===== src/rtl/char_fifo_pkg.sv =====
// Shared constants for the char_fifo block: active-low strobe levels,
// default depth and the pointer width derived from it.
package char_fifo_pkg;

    // Active-low strobe levels used across the board.
    localparam logic nT = 1'b0;
    localparam logic nF = 1'b1;

    // Default log2 entry count and matching pointer width (one extra MSB
    // distinguishes full from empty when the addresses coincide).
    localparam int CHAR_FIFO_DEPTH_LOG2 = 3;

    function automatic int ptr_width(input int depth_log2);
        return depth_log2 + 1;
    endfunction

    localparam int CHAR_FIFO_PTR_W = ptr_width(CHAR_FIFO_DEPTH_LOG2);

    // True when an active-low strobe is asserted.
    function automatic logic asserted(input logic n_sig);
        return n_sig == nT;
    endfunction

endpackage


===== src/rtl/char_fifo_mem.sv =====
// Storage array for char_fifo: one synchronous write port and one
// asynchronous read port. Contents are never cleared.
module char_fifo_mem #(
    parameter int DEPTH_LOG2 = 3,
    parameter int WIDTH      = 8
) (
    input  logic                  clk,
    input  logic                  we,
    input  logic [DEPTH_LOG2-1:0] waddr,
    input  logic [WIDTH-1:0]      wdata,
    input  logic [DEPTH_LOG2-1:0] raddr,
    output logic [WIDTH-1:0]      rdata
);

    logic [WIDTH-1:0] mem [2**DEPTH_LOG2];

    // Capture the incoming character into the addressed slot.
    always_ff @(posedge clk) begin
        if (we) begin
            mem[waddr] <= wdata;
        end
    end

    assign rdata = mem[raddr];

endmodule


===== src/rtl/char_fifo.sv =====
// char_fifo: first-word-fall-through byte FIFO behind chargen.
// Pointers, flags and sticky error bits live here; storage is char_fifo_mem.
// Optional build macro: CHAR_FIFO_ALMOST_FULL_EN adds the n_afull output.
module char_fifo
    import char_fifo_pkg::*;
#(
    parameter int DEPTH_LOG2 = CHAR_FIFO_DEPTH_LOG2,
    parameter int WIDTH      = 8,
    parameter int AF_LEVEL   = 6
) (
    input  logic                  clk,
    input  logic                  n_rst,
    input  logic                  n_wr,
    input  logic [WIDTH-1:0]      din,
    input  logic                  n_rd,
    output logic [WIDTH-1:0]      dout,
    output logic                  n_empty,
    output logic                  n_full,
    output logic [DEPTH_LOG2:0]   count,
    output logic                  n_ovf,
`ifdef CHAR_FIFO_ALMOST_FULL_EN
    output logic                  n_afull,
`endif
    output logic                  n_udf
);

    localparam int PTR_W = ptr_width(DEPTH_LOG2);

    // Elaboration guard on the almost-full threshold.
    if (AF_LEVEL < 1 || AF_LEVEL > (1 << DEPTH_LOG2)) begin : g_af_range
        $error("char_fifo: AF_LEVEL outside 1..2**DEPTH_LOG2");
    end

    logic [PTR_W-1:0] wr_ptr;
    logic [PTR_W-1:0] rd_ptr;
    logic [WIDTH-1:0] head;
    logic [WIDTH-1:0] dout_hold;
    logic             ovf_r;
    logic             udf_r;
    logic             is_empty;
    logic             is_full;
    logic             wr_req;
    logic             rd_req;
    logic             wr_go;
    logic             rd_go;
    logic             mem_we;

    assign is_empty = (wr_ptr == rd_ptr);
    assign is_full  = (wr_ptr[DEPTH_LOG2-1:0] == rd_ptr[DEPTH_LOG2-1:0]) &&
                      (wr_ptr[DEPTH_LOG2] != rd_ptr[DEPTH_LOG2]);

    assign wr_req = asserted(n_wr);
    assign rd_req = asserted(n_rd);

    // A full FIFO still accepts a write when a pop frees the head slot on
    // the same edge; an empty FIFO never pops, so a concurrent write just
    // lands and shows up on dout one cycle later.
    assign wr_go  = wr_req && (!is_full || rd_req);
    assign rd_go  = rd_req && !is_empty;
    assign mem_we = wr_go && (n_rst == nF);

    char_fifo_mem #(
        .DEPTH_LOG2 (DEPTH_LOG2),
        .WIDTH      (WIDTH)
    ) u_mem (
        .clk   (clk),
        .we    (mem_we),
        .waddr (wr_ptr[DEPTH_LOG2-1:0]),
        .wdata (din),
        .raddr (rd_ptr[DEPTH_LOG2-1:0]),
        .rdata (head)
    );

    // Advance pointers on accepted writes/pops; reset overrides strobes.
    always_ff @(posedge clk) begin
        if (n_rst == nT) begin
            wr_ptr <= '0;
            rd_ptr <= '0;
        end else begin
            if (wr_go) begin
                wr_ptr <= wr_ptr + PTR_W'(1);
            end
            if (rd_go) begin
                rd_ptr <= rd_ptr + PTR_W'(1);
            end
        end
    end

    // Sticky error flags: overflow on a dropped write, underflow on a
    // read of an empty FIFO with no write alongside it.
    always_ff @(posedge clk) begin
        if (n_rst == nT) begin
            ovf_r <= nF;
            udf_r <= nF;
        end else begin
            if (wr_req && !rd_req && is_full) begin
                ovf_r <= nT;
            end
            if (rd_req && !wr_req && is_empty) begin
                udf_r <= nT;
            end
        end
    end

    // Remember the last head shown so dout holds steady once drained.
    always_ff @(posedge clk) begin
        if (n_rst == nT) begin
            dout_hold <= '0;
        end else if (!is_empty) begin
            dout_hold <= head;
        end
    end

    assign dout    = is_empty ? dout_hold : head;
    assign count   = wr_ptr - rd_ptr;
    assign n_empty = is_empty ? nT : nF;
    assign n_full  = is_full  ? nT : nF;
    assign n_ovf   = ovf_r;
    assign n_udf   = udf_r;

`ifdef CHAR_FIFO_ALMOST_FULL_EN
    localparam logic [PTR_W-1:0] AF_THRESH = PTR_W'(AF_LEVEL);

    assign n_afull = (count >= AF_THRESH) ? nT : nF;
`endif

endmodule


===== config.mk =====
export PLATFORM = ihp-sg13g2
export DESIGN_NAME = char_fifo
export DESIGN_NICKNAME = d
export VERILOG_FILES = /design/src/rtl/char_fifo_pkg.sv /design/src/rtl/char_fifo_mem.sv /design/src/rtl/char_fifo.sv
export SDC_FILE = /design/constraint.sdc
export NUM_CORES = 1
export LEC_CHECK = 0
export BUFFER_PORTS_ARGS = -buffer_cell sg13g2_buf_4
export CAP_MARGIN = 20
export CORE_MARGIN = 18
export CORE_UTILIZATION = 55
export CTS_CLUSTER_DIAMETER = 80
export DETAILED_ROUTE_END_ITERATION = 16
export PLACE_DENSITY = 0.74
export SLEW_MARGIN = 40
export SYNTH_ARGS = -nofsm -noshare
export SYNTH_HDL_FRONTEND = slang
export SYNTH_SLANG_ARGS = --single-unit

===== constraint.sdc =====
create_clock -name clk -period 2.3 [get_ports clk]
set_input_delay 0.23 -clock clk [delete_from_list [all_inputs] [get_ports clk]]
set_output_delay 0.23 -clock clk [all_outputs]
set_load 0.02 [all_outputs]

==> results by group, run 1 <==
Worst setup path
  • Reg-to-Reg Start: wr_ptr[0]
  • Startpoint class of the critical path: flip-flop
  • Cell type with the highest occurrence count on the critical path: nor2_1
  • Worst flop-to-flop path endpoint: u_mem.mem[7][1]
  • Peak fanout along the critical path: 8
  • Class of the most critical setup path: flip-flop to output pin
  • Worst Reg-to-Reg Cells: 5
  • Ordered cell list for the critical path: xnor2_1 -> and4_2 -> inv_1 -> buf_1 -> nor2_1 -> nor2_1 -> buf_4
  • Cell type of the slowest stage on the worst timing path: xnor2_1
  • Beginning of the critical path: wr_ptr[2]
  • Setup slack on the worst flop-to-flop path: 560 ps
  • Arrival time worst endpoint: 1710 ps
  • Endpoint kind of the worst setup timing path: output pin
  • Req. time, crit path: around 2100 ps
  • Largest stage delay, worst path: 310 ps

Global routing
  • Number of antenna violations at the first check in global routing: 0
  • GRT Total Usage: about 6.8%
  • Vias in the first global route: 2675
  • Largest net degree at the start of global routing: 17
  • Wire length of the first global-routing pass: about 17000 µm
  • Sum of overflow across all layers after global routing: 0

Die
  • Ports placed on the boundary: 28
  • Core footprint: 0.0130 mm²
  • Row count: 30
  • Effective utilization at floorplan: 56.0%
  • Total number of tap cells: 0
  • Chip Height: 151 µm
  • Die X: between 150 and 200 µm
  • Die area: 0.0228 mm²

Final layout
  • Multi-input combinational cell area: 0.00289 mm²
  • Antenna diodes: 0
  • FF/Latch Area: 0.00416 mm²
  • Fraction of final layout cells with drive strength greater than 1: between 10% and 20%
  • Final cell count without fillers: 432
  • Fillcell total: 581
  • Area growth from synthesis to layout: 18.9%
  • Net count reported at finish: 435

Clock tree
  • Number of levels in the clock H-tree: 4
  • CTS max path bufs: 2
  • Clock edge transition at the registers on the reported setup and hold paths: about 30 ps
  • CTS sink cnt: 85
  • Clock tree from TritonCTS: done
  • Cell chosen for the clock root: buf_4
  • # hold bufs at CTS: 0
  • # Post-CTS Setup Buffers: 0
  • Post-cts sizing count: 0
  • Clock insertion delay at the later pin of the skew report: 330 ps
  • Clock buffer count from CTS: 17

Synth
  • Synth Register Bits: 85
  • Distinct cell type count of the synthesized netlist: 27
  • Post-Synthesis Cell Area: 0.00726 mm²
  • Instance count of the mapped netlist: 295
  • Ys flop type: dfrbpq_1
  • Warnings from Yosys: 1
  • Cell types occupying the most area after synthesis: dfrbpq_1 57%, mux2_1 18%, mux4_1 8.4%
  • Cell type contributing the most total cell area after synthesis: dfrbpq_1
  • Most frequent cell after synthesis: dfrbpq_1
  • Average instance area after synthesis: 24.6 µm²
  • Top cells by count, synth: 85 x dfrbpq_1, 72 x mux2_1, 35 x nor2_1
  • Post-synthesis sequential area ratio: 57.4%
  • Synth top area share: 57.4%

Detailed routing
  • Antenna-violating nets left: 0
  • DRC violation count after routing: 0
  • Wire length reported by the detailed router: 10600 µm
  • Per-cell via count in the routed design: 5.66
  • Number of iterations in the first detailed-routing pass: 4
  • Initial DRC count: 137
  • Total number of vias: 2443
  • Average wire per cell in the routed design: 24.6 µm

Placement
  • Gp weighted congestion: 0.453
  • Port Buffer Count: 27
  • Number of placed instances, taps included: 404
  • HPWL after detailed placement: ~8000 µm

Power
  • Proportion of power drawn by combinational gates: 19.1%
  • Tot Pwr: 4.14 mW
  • Power share of the sequential group: 58.8%
  • Switching power summed over all nets: 819 µW
  • Static leakage: ~330 nW
  • Cell internal power dissipation: 3.32 mW
  • P per Cell Area: 479 mW/mm²
  • Switching power as a share of total power: 19.8%
  • Clock Power Share: 22.0%
  • Worst supply voltage drop on vdd: between 3000 and 4000 µV

Timing
  • Number of setup violations in the final report: 0
  • Worst Hold Margin: 66.7 ps
  • Number of max-fanout violations in the final report: 1
  • Fin Setup TNS: 0 ps
  • Number of slew-limit violations in the final report: 0
  • Achievable Freq: 516 MHz
  • Fin Clk Skew: 6.41 ps
  • Unrepaired setup endpoints after global routing: false
  • Worst slew margin relative to its limit: 74.1%
  • Fin crit period: about 1900 ps
  • Actual slew at the worst max-slew pin: around 650 ps
  • Hold violation count in the final report: 0
  • Fraction of the cycle the final worst path needs: 84.2%

Min path
  • Hold Path End: n_udf
  • Worst Hold Depth: 2
  • Type of the tightest min-delay check: input port to flip-flop
  • Origin of the worst min-delay path: n_rst

Outcome
  • Failing checks: max-fanout violations
  • Status: complete, but fails checks

Job
  • Max Cap Viol: 0
-- power by group through the flow --
stage                     logic, mW  clock network (mW)  registers, mW
after floorplan               0.545                   0           2.43
after global placement        0.783                   0           2.45
after detailed placement      0.795                   0           2.46
after CTS                     0.806               0.931           2.44
after global routing          0.872               0.992           2.45
final                         0.792               0.911           2.43
-- cell families (layout without fill, tap and decap cells) --
group / count (synthesis) / count (layout) / share of synthesized area, %
AO/OA/AOI/OAI: 10 / 10 / 1.40
other: 1 / 85 / 0.100
flip-flops: 85 / 85 / 57.4
AND/OR/NAND/NOR: 76 / 76 / 8.88
XOR/XNOR: 16 / 16 / 3.20
buffers and inverters: 19 / 72 / 2.65
multiplexers: 88 / 88 / 26.4
-- area by class of cell --
cell class,instances,area share [%]
Timing Repair Buffer,38,5.47
Inverter,6,0.378
Multi-Input combinational cell,190,33.5
Clock inverter,11,0.694
Clock buffer,17,4.54
Tie cell,85,7.15
Sequential cell,85,48.2
-- sequential cells by signal (all words and copies together) (netlist names), named ones only --
register,cells
dout_hold,8
n_ovf,1
n_udf,1
rd_ptr,4
u_mem.mem,64
wr_ptr,4
-- cell usage in the layout (no fill, tap or decap), types with 2 or more instances in the layout --
| cell type | Yosys | layout |
|---|---|---|
| buf_1 | 5 | 11 |
| nor2b_1 | 2 | 2 |
| dfrbpq_1 | 85 | 85 |
| buf_8 | 2 | 16 |
| nand2b_1 | 3 | 3 |
| or2_1 | 3 | 3 |
| nand2_2 | 6 | 6 |
| a21oi_1 | 5 | 5 |
| nand2_1 | 8 | 8 |
| o21ai_1 | 3 | 3 |
| a21oi_2 | 2 | 2 |
| inv_1 | 6 | 17 |
| nor3_1 | 11 | 11 |
| nand4_1 | 2 | 2 |
| nand3_1 | 2 | 2 |
| buf_4 | 4 | 28 |
| nor2_1 | 35 | 35 |
| xnor2_1 | 13 | 13 |
| xor2_1 | 3 | 3 |
| tiehi | 1 | 85 |
| mux4_1 | 16 | 16 |
| mux2_1 | 72 | 72 |
-- routing by layer --
layer	global-route usage [%]	vias up	routed length [µm]
Metal1	-	1310	-
Metal2	16.4	1098	5530
Metal3	11.5	35	4980
Metal4	0	0	139
Metal5	0	-	0
-- worst max-delay path, delay by kind of cell (launching register included) --
kind / cells / cell delay (ps)
xor+xnor: 1 / 310
buf+inv: 3 / 330
flops: 1 / 250
simple gates: 3 / 480
-- through the flow --
stage / utilization [%] / cell area, µm² / worst slack, ps
5_1_grt: 66.6 / 8630 / 189
3_5_place_dp: 63.1 / 8180 / 505
6_report: 66.6 / 8630 / 364
2_1_floorplan: - / 7870 / 991
3_3_place_gp: 63.1 / 8180 / 582
4_1_cts: 66.6 / 8630 / 350
-- worst max path at each step --
stage,slack (ps),cells after the start,endpoint
2_1_floorplan,990,6,dout[0]
3_3_place_gp,580,5,u_mem.mem[7][0]
3_5_place_dp,510,5,u_mem.mem[7][4]
4_1_cts,350,7,dout[4]
5_1_grt,190,7,dout[4]
6_report,360,7,dout[4]
(Power assumes the default switching activity.)
==> run 2, diff against run 1 <==
Settings changed: ABC_AREA set to 1, CORE_UTILIZATION 55 to 54, PLACE_DENSITY 0.74 to 0.76.
Clock period 2.3 ns to 1.55 ns, I/O delays scaled along.
==> results by group, run 2 <==
Final layout
  • Largest registers: u_mem.mem (64), dout_hold (8) (unchanged)
  • Most flops, register: u_mem.mem (unchanged)
  • Antenna diodes: 0 (unchanged)
  • Area growth from synthesis to layout: 23.1% (was 18.9%)
  • Number of flip-flops under the largest register name: 64 (unchanged)
  • Net count reported at finish: 712 (was 435)
  • Highest-count cells in the layout ignoring fill and taps: 125 x nand2_1, 90 x nand3_1, 85 x tiehi (was 85 x dfrbpq_1, 85 x tiehi, 72 x mux2_1)
  • Fraction of final layout cells with drive strength greater than 1: 13.3% (was 12.3%)
  • Commonest non-fill, non-tap cell in the layout: nand2_1

Synth
  • Top cells by count, synth: 132 x nand2_1, 90 x nand3_1, 85 x dfrbpq_1 (was 85 x dfrbpq_1, 72 x mux2_1, 35 x nor2_1)
  • Synth top area share: 52.1% (was 57.4%)
  • Most frequent cell after synthesis: nand2_1 (was dfrbpq_1)
  • Cell types occupying the most area after synthesis: dfrbpq_1 52%, nand2_1 12%, nand3_1 10% (was dfrbpq_1 57%, mux2_1 18%, mux4_1 8.4%)
  • Instance count of the mapped netlist: 530 (was 295)
  • Distinct cell type count of the synthesized netlist: 24 (was 27)
  • Post-synthesis sequential area ratio: 52.1% (was 57.4%)
  • Post-Synthesis Cell Area: 0.00799 mm² (was 0.00726 mm²)
  • Average instance area after synthesis: 15.1 µm² (was 24.6 µm²)
  • Post-synthesis compound-gate area fraction: 8.56% (was 1.40%)
  • Simple-gate share of the synthesized area: 29.2% (was 8.88%)
  • Ys flop type: dfrbpq_1 (unchanged)
  • Cell type contributing the most total cell area after synthesis: dfrbpq_1 (unchanged)
  • Warnings from Yosys: 1 (unchanged)
  • Multiplexer area fraction after synthesis: 0% (was 26.4%)
  • Post-synthesis share of cell area spent on xor and xnor gates: 1.64% (was 3.20%)
  • Synth Register Bits: 85 (unchanged)
  • Combinational family with the most area after synthesis: simple AND/OR/NAND/NOR gates (was multiplexers)

Clock tree
  • Cell chosen for the clock root: buf_4 (unchanged)
  • Clock insertion delay at the later pin of the skew report: 330 ps (about the same)
  • Number of levels in the clock H-tree: 4 (unchanged)
  • Clock tree from TritonCTS: done (unchanged)
  • Clock buffer count from CTS: 17 (unchanged)
  • CTS max path bufs: 2 (unchanged)
  • CTS sink cnt: 85 (unchanged)
  • Clock edge transition at the registers on the reported setup and hold paths: 40 ps (was 30 ps)

Placement
  • HPWL after detailed placement: 11500 µm (was 7850 µm)
  • Gp weighted congestion: 0.493 (was 0.453)
  • Port Buffer Count: 27 (unchanged)

Min path
  • Hold Path End: u_mem.mem[3][0] (was n_udf)
  • Type of the tightest min-delay check: input port to flip-flop (unchanged)
  • Worst Hold Depth: 3 (was 2)
  • Origin of the worst min-delay path: din[0] (was n_rst)

Worst setup path
  • Ordered cell list for the critical path: xor2_1 -> inv_2 -> nand2_2 -> buf_4 -> nand3_1 -> nand2_2 -> buf_8 (was xnor2_1 -> and4_2 -> inv_1 -> buf_1 -> nor2_1 -> nor2_1 -> buf_4)
  • Arrival time worst endpoint: 1350 ps (was 1710 ps)
  • Startpoint class of the critical path: flip-flop (unchanged)
  • Peak fanout along the critical path: 8 (unchanged)
  • Cell type with the highest occurrence count on the critical path: nand2_2 (was nor2_1)
  • Cell type of the slowest stage on the worst timing path: dfrbpq_2 (was xnor2_1)
  • Largest stage delay, worst path: 200 ps (was 310 ps)
  • Endpoint kind of the worst setup timing path: output pin (unchanged)
  • Reg-to-Reg Start: rd_ptr[0] (was wr_ptr[0])
  • Crit path buffers/inverters: 3 (unchanged)
  • Worst Reg-to-Reg Cells: 10 (was 5)
  • Setup slack on the worst flop-to-flop path: 70 ps (was 560 ps)
  • Req. time, crit path: 1390 ps (was 2070 ps)
  • Worst flop-to-flop path endpoint: u_mem.mem[1][3] (was u_mem.mem[7][1])
  • Kind of cell with the highest combined delay on the critical path: simple AND/OR/NAND/NOR gates (unchanged)
  • Class of the most critical setup path: flip-flop to output pin (unchanged)

Detailed routing
  • Wire length reported by the detailed router: 15600 µm (was 10600 µm)
  • DRC violation count after routing: 0 (unchanged)
  • Average wire per cell in the routed design: 22.0 µm (was 24.6 µm)
  • Antenna-violating nets left: 0 (unchanged)
  • Initial DRC count: 287 (was 137)
  • Per-cell via count in the routed design: 5.50 (was 5.66)
  • Total number of vias: 3900 (was 2443)
  • Number of iterations in the first detailed-routing pass: 4 (unchanged)

Timing
  • Achievable Freq: 663 MHz
  • Number of setup violations in the final report: 0 (unchanged)
  • Number of max-fanout violations in the final report: 1 (unchanged)
  • Number of slew-limit violations in the final report: 0 (unchanged)
  • Fin Clk Skew: 4.37 ps (was 6.41 ps)
  • Worst slew margin relative to its limit: 90.4% (was 74.1%)
  • Worst Hold Margin: 15.8 ps (was 66.7 ps)
  • Fraction of the cycle the final worst path needs: 97.3%
  • Actual slew at the worst max-slew pin: 240 ps (was 649 ps)
  • Unrepaired setup endpoints after global routing: true (was false)
  • Fin crit period: 1510 ps
  • Hold violation count in the final report: 0 (unchanged)

Die
  • Effective utilization at floorplan: 56.4% (was 56.0%)
  • Die area: 0.0248 mm² (was 0.0228 mm²)
  • Core footprint: 0.0142 mm² (was 0.0130 mm²)
  • Row count: 31 (was 30)
  • Die X: 158 µm (was 151 µm)
  • Total number of tap cells: 0 (unchanged)
  • Chip Height: 158 µm (was 151 µm)
  • Ports placed on the boundary: 28 (unchanged)

Power
  • Static leakage: 328 nW (was 326 nW)
  • P per Cell Area: 588 mW/mm² (was 479 mW/mm²)
  • Worst supply voltage drop on vdd: 13000 µV (was 3640 µV)
  • Tot Pwr: 5.78 mW (was 4.14 mW)

Global routing
  • Vias in the first global route: 3809 (was 2675)
  • Largest net degree at the start of global routing: 17 (unchanged)
  • GRT Total Usage: 8.78% (was 6.84%)
  • Number of antenna violations at the first check in global routing: 0 (unchanged)
  • Sum of overflow across all layers after global routing: 0 (unchanged)
  • Wire length of the first global-routing pass: 24400 µm (was 17100 µm)

Outcome
  • Status: complete, but fails checks (unchanged)
  • Failing checks: max-fanout violations (unchanged)

Job
  • Max Cap Viol: 0 (unchanged)
## run 2: changes by cell type after synthesis, moves of 29 or more
cell / delta
nand3_1: +88
nand2_1: +124
inv_1: +35
mux2_1: -72
nand2b_1: +29
o21ai_1: +43
## run 2: cell type report
cell class | count | area (µm²)
fill | 688 | 4340
sequential | 85 | 4170
multi-input combinational | 367 | 3220
timing repair buffer | 101 | 1130
tie | 85 | 617
clock buffer | 17 | 392
inverter | 43 | 247
clock inverter | 11 | 59.9
## run 2: power by group
part           total [mW]  switching [mW]  internal [mW]
Clock                1.37           0.572          0.799
Combinational       0.956           0.532          0.424
Sequential           3.46          0.0979           3.36
## run 2: worst max-delay path by stage
stage,start,end,slack (ps),cells after the start
after floorplan,wr_ptr[1],u_mem.mem[5][2],390,10
after global placement,rd_ptr[2],dout[4],210,8
after detailed placement,rd_ptr[2],dout[6],110,8
after CTS,flip-flop,dout[2],9,7
after global routing,rd_ptr[3],dout[5],-50,7
final,rd_ptr[3],dout[5],40,7
## run 2: worst reg2reg max path, stage delays in order, from the launching register on
cell	delay, ps
dfrbpq_1	200
xnor2_1	150
nor2b_2	120
buf_1	90
nand3_1	70
nand3_1	130
nor2b_1	140
buf_8	120
buf_1	160
nand3_1	120
nand2_1	60
## run 2: logic make-up (layout without fill, tap and decap cells)
kind of cell / count (synthesis) / count (layout)
DFF: 85 / 85
and+or+nand+nor: 283 / 283
AOI/OAI and AO/OA: 75 / 75
buffers and inverters: 77 / 172
xor gates and xnor gates: 9 / 9
other: 1 / 85
## run 2: per-layer routing
layer / vias to the layer above / wire, µm / GRT usage, %
Metal3: 116 / 6640 / 13.4
Metal1: 2057 / - / -
Metal4: 0 / 678 / 0
Metal5: - / 0 / 0
Metal2: 1727 / 8310 / 22.8
## run 2: what timing repair did
item | in CTS | in global routing
hold endpoints to repair | 2 | 3
setup endpoints to repair | 8 | 23
setup buffers | 12 | 15
gates resized for setup | 15 | 42
hold buffers | 1 | 2
pin swaps | 5 | 14
## run 2: per-stage QoR
stage	utilization (%)	instance area (µm²)	setup WS (ps)	std cells	setup TNS, ps
2_1_floorplan	-	8600	387	614	0
3_3_place_gp	62.9	8920	214	652	0
3_5_place_dp	62.9	8920	114	652	0
4_1_cts	67.2	9520	9.07	693	0
5_1_grt	69.4	9830	-54.4	709	-305
6_report	69.4	9830	42.2	709	0
==> run 3, diff against run 2 <==
Settings changed: ABC_AREA 1 to unset, CORE_UTILIZATION 54 to 53, PLACE_DENSITY 0.76 to 0.75.
==> results by group, run 3 (synthesis results as in run 1) <==
Outcome
  • Status: complete, but fails checks (unchanged)
  • Failing checks: max-fanout violations (unchanged)

Power
  • Clock Power Share: 21.9% (was 23.7%)
  • Switching power as a share of total power: 20.2% (was 20.8%)
  • Proportion of power drawn by combinational gates: 19.8% (was 16.5%)
  • Cell internal power dissipation: 4.98 mW (was 4.58 mW)
  • Static leakage: 333 nW (was 328 nW)
  • Power share of the sequential group: 58.3% (was 59.8%)
  • Worst supply voltage drop on vdd: 6240 µV (was 13000 µV)
  • Switching power summed over all nets: 1.26 mW (was 1.20 mW)
  • P per Cell Area: 709 mW/mm² (was 588 mW/mm²)

Final layout
  • Commonest non-fill, non-tap cell in the layout: tiehi (was nand2_1)
  • Area growth from synthesis to layout: 21.4% (was 23.1%)
  • Number of flip-flops under the largest register name: 64 (unchanged)
  • Fraction of final layout cells with drive strength greater than 1: 17.3% (was 13.3%)
  • Antenna diodes: 0 (unchanged)
  • Largest registers: u_mem.mem (64), dout_hold (8) (unchanged)
  • Most flops, register: u_mem.mem (unchanged)
  • Fillcell total: 606 (was 688)
  • Highest-count cells in the layout ignoring fill and taps: 85 x tiehi, 77 x dfrbpq_1, 72 x mux2_1 (was 125 x nand2_1, 90 x nand3_1, 85 x tiehi)
  • Net count reported at finish: 443 (was 712)

Timing
  • Fin crit period: 1480 ps (was 1510 ps)
  • Achievable Freq: 676 MHz (was 663 MHz)
  • Fin Clk Skew: 3.32 ps (was 4.37 ps)
  • Worst slew margin relative to its limit: 88.7% (was 90.4%)
  • Number of slew-limit violations in the final report: 0 (unchanged)
  • Number of setup violations in the final report: 0 (unchanged)
  • Hold violation count in the final report: 0 (unchanged)
  • Number of max-fanout violations in the final report: 1 (unchanged)
  • Worst Setup Slack, final: 71.7 ps (was 42.2 ps)
  • Unrepaired setup endpoints after global routing: true (unchanged)
  • Actual slew at the worst max-slew pin: 284 ps (was 240 ps)
  • Fraction of the cycle the final worst path needs: 95.4% (was 97.3%)
  • Worst Hold Margin: 35.5 ps (was 15.8 ps)

Global routing
  • GR peak layer: Metal2 (unchanged)
  • Global routing usage on Metal2: 18.6% (was 22.8%)
  • Largest net degree at the start of global routing: 17 (unchanged)
  • Vias in the first global route: 2654 (was 3809)
  • GRT Total Usage: 7.10% (was 8.78%)
  • Wire length of the first global-routing pass: 18200 µm (was 24400 µm)
  • Metal3 track demand over resource in global routing: 10.8% (was 13.4%)
  • Sum of overflow across all layers after global routing: 0 (unchanged)
  • Global routing Metal4 resource utilization: 0% (unchanged)
  • Number of antenna violations at the first check in global routing: 0 (unchanged)

Worst setup path
  • Arrival time worst endpoint: 1320 ps (was 1350 ps)
  • Largest stage delay, worst path: 240 ps (was 200 ps)
  • Ordered cell list for the critical path: buf_8 -> mux4_1 -> mux2_1 -> nor2_1 -> nor2_1 -> buf_4 (was xor2_1 -> inv_2 -> nand2_2 -> buf_4 -> nand3_1 -> nand2_2 -> buf_8)
  • Endpoint kind of the worst setup timing path: output pin (unchanged)
  • Startpoint class of the critical path: flip-flop (unchanged)
  • Peak fanout along the critical path: 8 (unchanged)
  • Worst Reg-to-Reg Cells: 7 (was 10)
  • Reg-to-Reg Start: rd_ptr[1] (was rd_ptr[0])
  • End of the critical path: dout[7] (was dout[5])
  • Worst flop-to-flop path endpoint: u_mem.mem[3][2] (was u_mem.mem[1][3])
  • Cell type with the highest occurrence count on the critical path: nor2_1 (was nand2_2)
  • Class of the most critical setup path: flip-flop to output pin (unchanged)
  • Cell type of the slowest stage on the worst timing path: mux4_1 (was dfrbpq_2)
  • Req. time, crit path: 1390 ps (about the same)
  • Crit path buffers/inverters: 2 (was 3)
  • Kind of cell with the highest combined delay on the critical path: multiplexers (was simple AND/OR/NAND/NOR gates)
  • Stages on worst setup path: 6 (was 7)
  • Setup slack on the worst flop-to-flop path: 150 ps (was 70 ps)

Clock tree
  • CTS max path bufs: 2 (unchanged)
  • Clock tree from TritonCTS: done (unchanged)
  • CTS sink cnt: 85 (unchanged)
  • Cell chosen for the clock root: buf_4 (unchanged)
  • Number of levels in the clock H-tree: 4 (unchanged)
  • Clock insertion delay at the later pin of the skew report: 340 ps (was 330 ps)
  • Clock edge transition at the registers on the reported setup and hold paths: 40 ps (about the same)
  • Clock buffer count from CTS: 17 (unchanged)

Detailed routing
  • Initial DRC count: 177 (was 287)
  • Antenna-violating nets left: 0 (unchanged)
  • Total number of vias: 2440 (was 3900)
  • DRC violation count after routing: 0 (unchanged)
  • Wire length reported by the detailed router: 11300 µm (was 15600 µm)
  • Average wire per cell in the routed design: 25.8 µm (was 22.0 µm)
  • Per-cell via count in the routed design: 5.55 (was 5.50)
  • Number of iterations in the first detailed-routing pass: 4 (unchanged)

Die
  • Effective utilization at floorplan: 54.9% (was 56.4%)
  • Row count: 30 (was 31)
  • Core footprint: 0.0132 mm² (was 0.0142 mm²)
  • Die X: 153 µm (was 158 µm)
  • Ports placed on the boundary: 28 (unchanged)
  • Chip Height: 153 µm (was 158 µm)
  • Total number of tap cells: 0 (unchanged)
  • Die area: 0.0234 mm² (was 0.0248 mm²)

Job
  • Max Cap Viol: 0 (unchanged)

Placement
  • Port Buffer Count: 27 (unchanged)
  • Setup slack at placement: 124 ps (was 114 ps)
  • Gp weighted congestion: 0.475 (was 0.493)
  • HPWL after detailed placement: 8240 µm (was 11500 µm)

Min path
  • Worst Hold Depth: 2 (was 3)
  • Type of the tightest min-delay check: input port to flip-flop (unchanged)
## run 3: cell types whose count changed in the layout (fill, tap and decap cells not counted), sizes merged, moves of 16 or more
| cell | previous run | this run |
|---|---|---|
| a21oi | 28 | 7 |
| buf | 115 | 62 |
| inv | 54 | 17 |
| mux2 | 0 | 72 |
| mux4 | 0 | 16 |
| nand2 | 134 | 14 |
| nand2b | 32 | 3 |
| nand3 | 90 | 2 |
| nor2 | 11 | 35 |
| o21ai | 46 | 3 |
## run 3: layer usage
| layer | part of all wire [%] | routed length, µm | vias up |
|---|---|---|---|
| Metal1 | - | - | 1328 |
| Metal2 | 56 | 6350 | 1088 |
| Metal3 | 43 | 4870 | 24 |
| Metal4 | 1.0 | 117 | 0 |
| Metal5 | 0 | 0 | - |
## run 3: cell type report
| cell class | count | area [µm²] | area share (%) |
|---|---|---|---|
| Tie cell | 85 | 617 | 7.00 |
| Inverter | 6 | 38.1 | 0.433 |
| Multi-Input combinational cell | 190 | 2920 | 33.1 |
| Sequential cell | 85 | 4180 | 47.4 |
| Clock buffer | 17 | 392 | 4.45 |
| Clock inverter | 11 | 59.9 | 0.680 |
| Timing Repair Buffer | 46 | 608 | 6.90 |
## run 3: what timing repair did
item                       in CTS  in global routing
hold buffers                    1                  0
hold endpoints to repair        2                  0
pin swaps                       2                  3
setup endpoints to repair       8                 24
setup buffers                   2                  2
resized for setup              10                 13
## run 3: worst min-delay path by stage
| stage | from | end | slack [ps] |
|---|---|---|---|
| 5_1_grt | din[3] | u_mem.mem[3][3] | 9 |
| 3_3_place_gp | n_udf | n_udf | 290 |
| 6_report | din[1] | u_mem.mem[5][1] | 40 |
| 2_1_floorplan | n_rst | n_ovf | 220 |
| 3_5_place_dp | n_ovf | n_ovf | 300 |
| 4_1_cts | din[5] | u_mem.mem[2][5] | 20 |
## run 3: stage by stage
| step | instances | cell area [µm²] | utilization, % | setup TNS [ps] | power [mW] |
|---|---|---|---|---|---|
| 6_report | 440 | 8810 | 66.6 | 0 | 6.24 |
| 5_1_grt | 440 | 8810 | 66.6 | -66.8 | 6.51 |
| 4_1_cts | 438 | 8750 | 66.2 | 0 | 6.24 |
| 3_5_place_dp | 407 | 8230 | 62.2 | 0 | 4.86 |
| 3_3_place_gp | 407 | 8230 | 62.2 | 0 | 4.83 |
| 2_1_floorplan | 379 | 7870 | - | 0 | 4.41 |
## run 3: power groups by stage
stage	registers (mW)	clock network, mW	logic, mW
6_report	3.64	1.37	1.24
5_1_grt	3.67	1.49	1.36
4_1_cts	3.64	1.39	1.22
3_5_place_dp	3.67	0	1.19
3_3_place_gp	3.65	0	1.17
2_1_floorplan	3.60	0	0.809
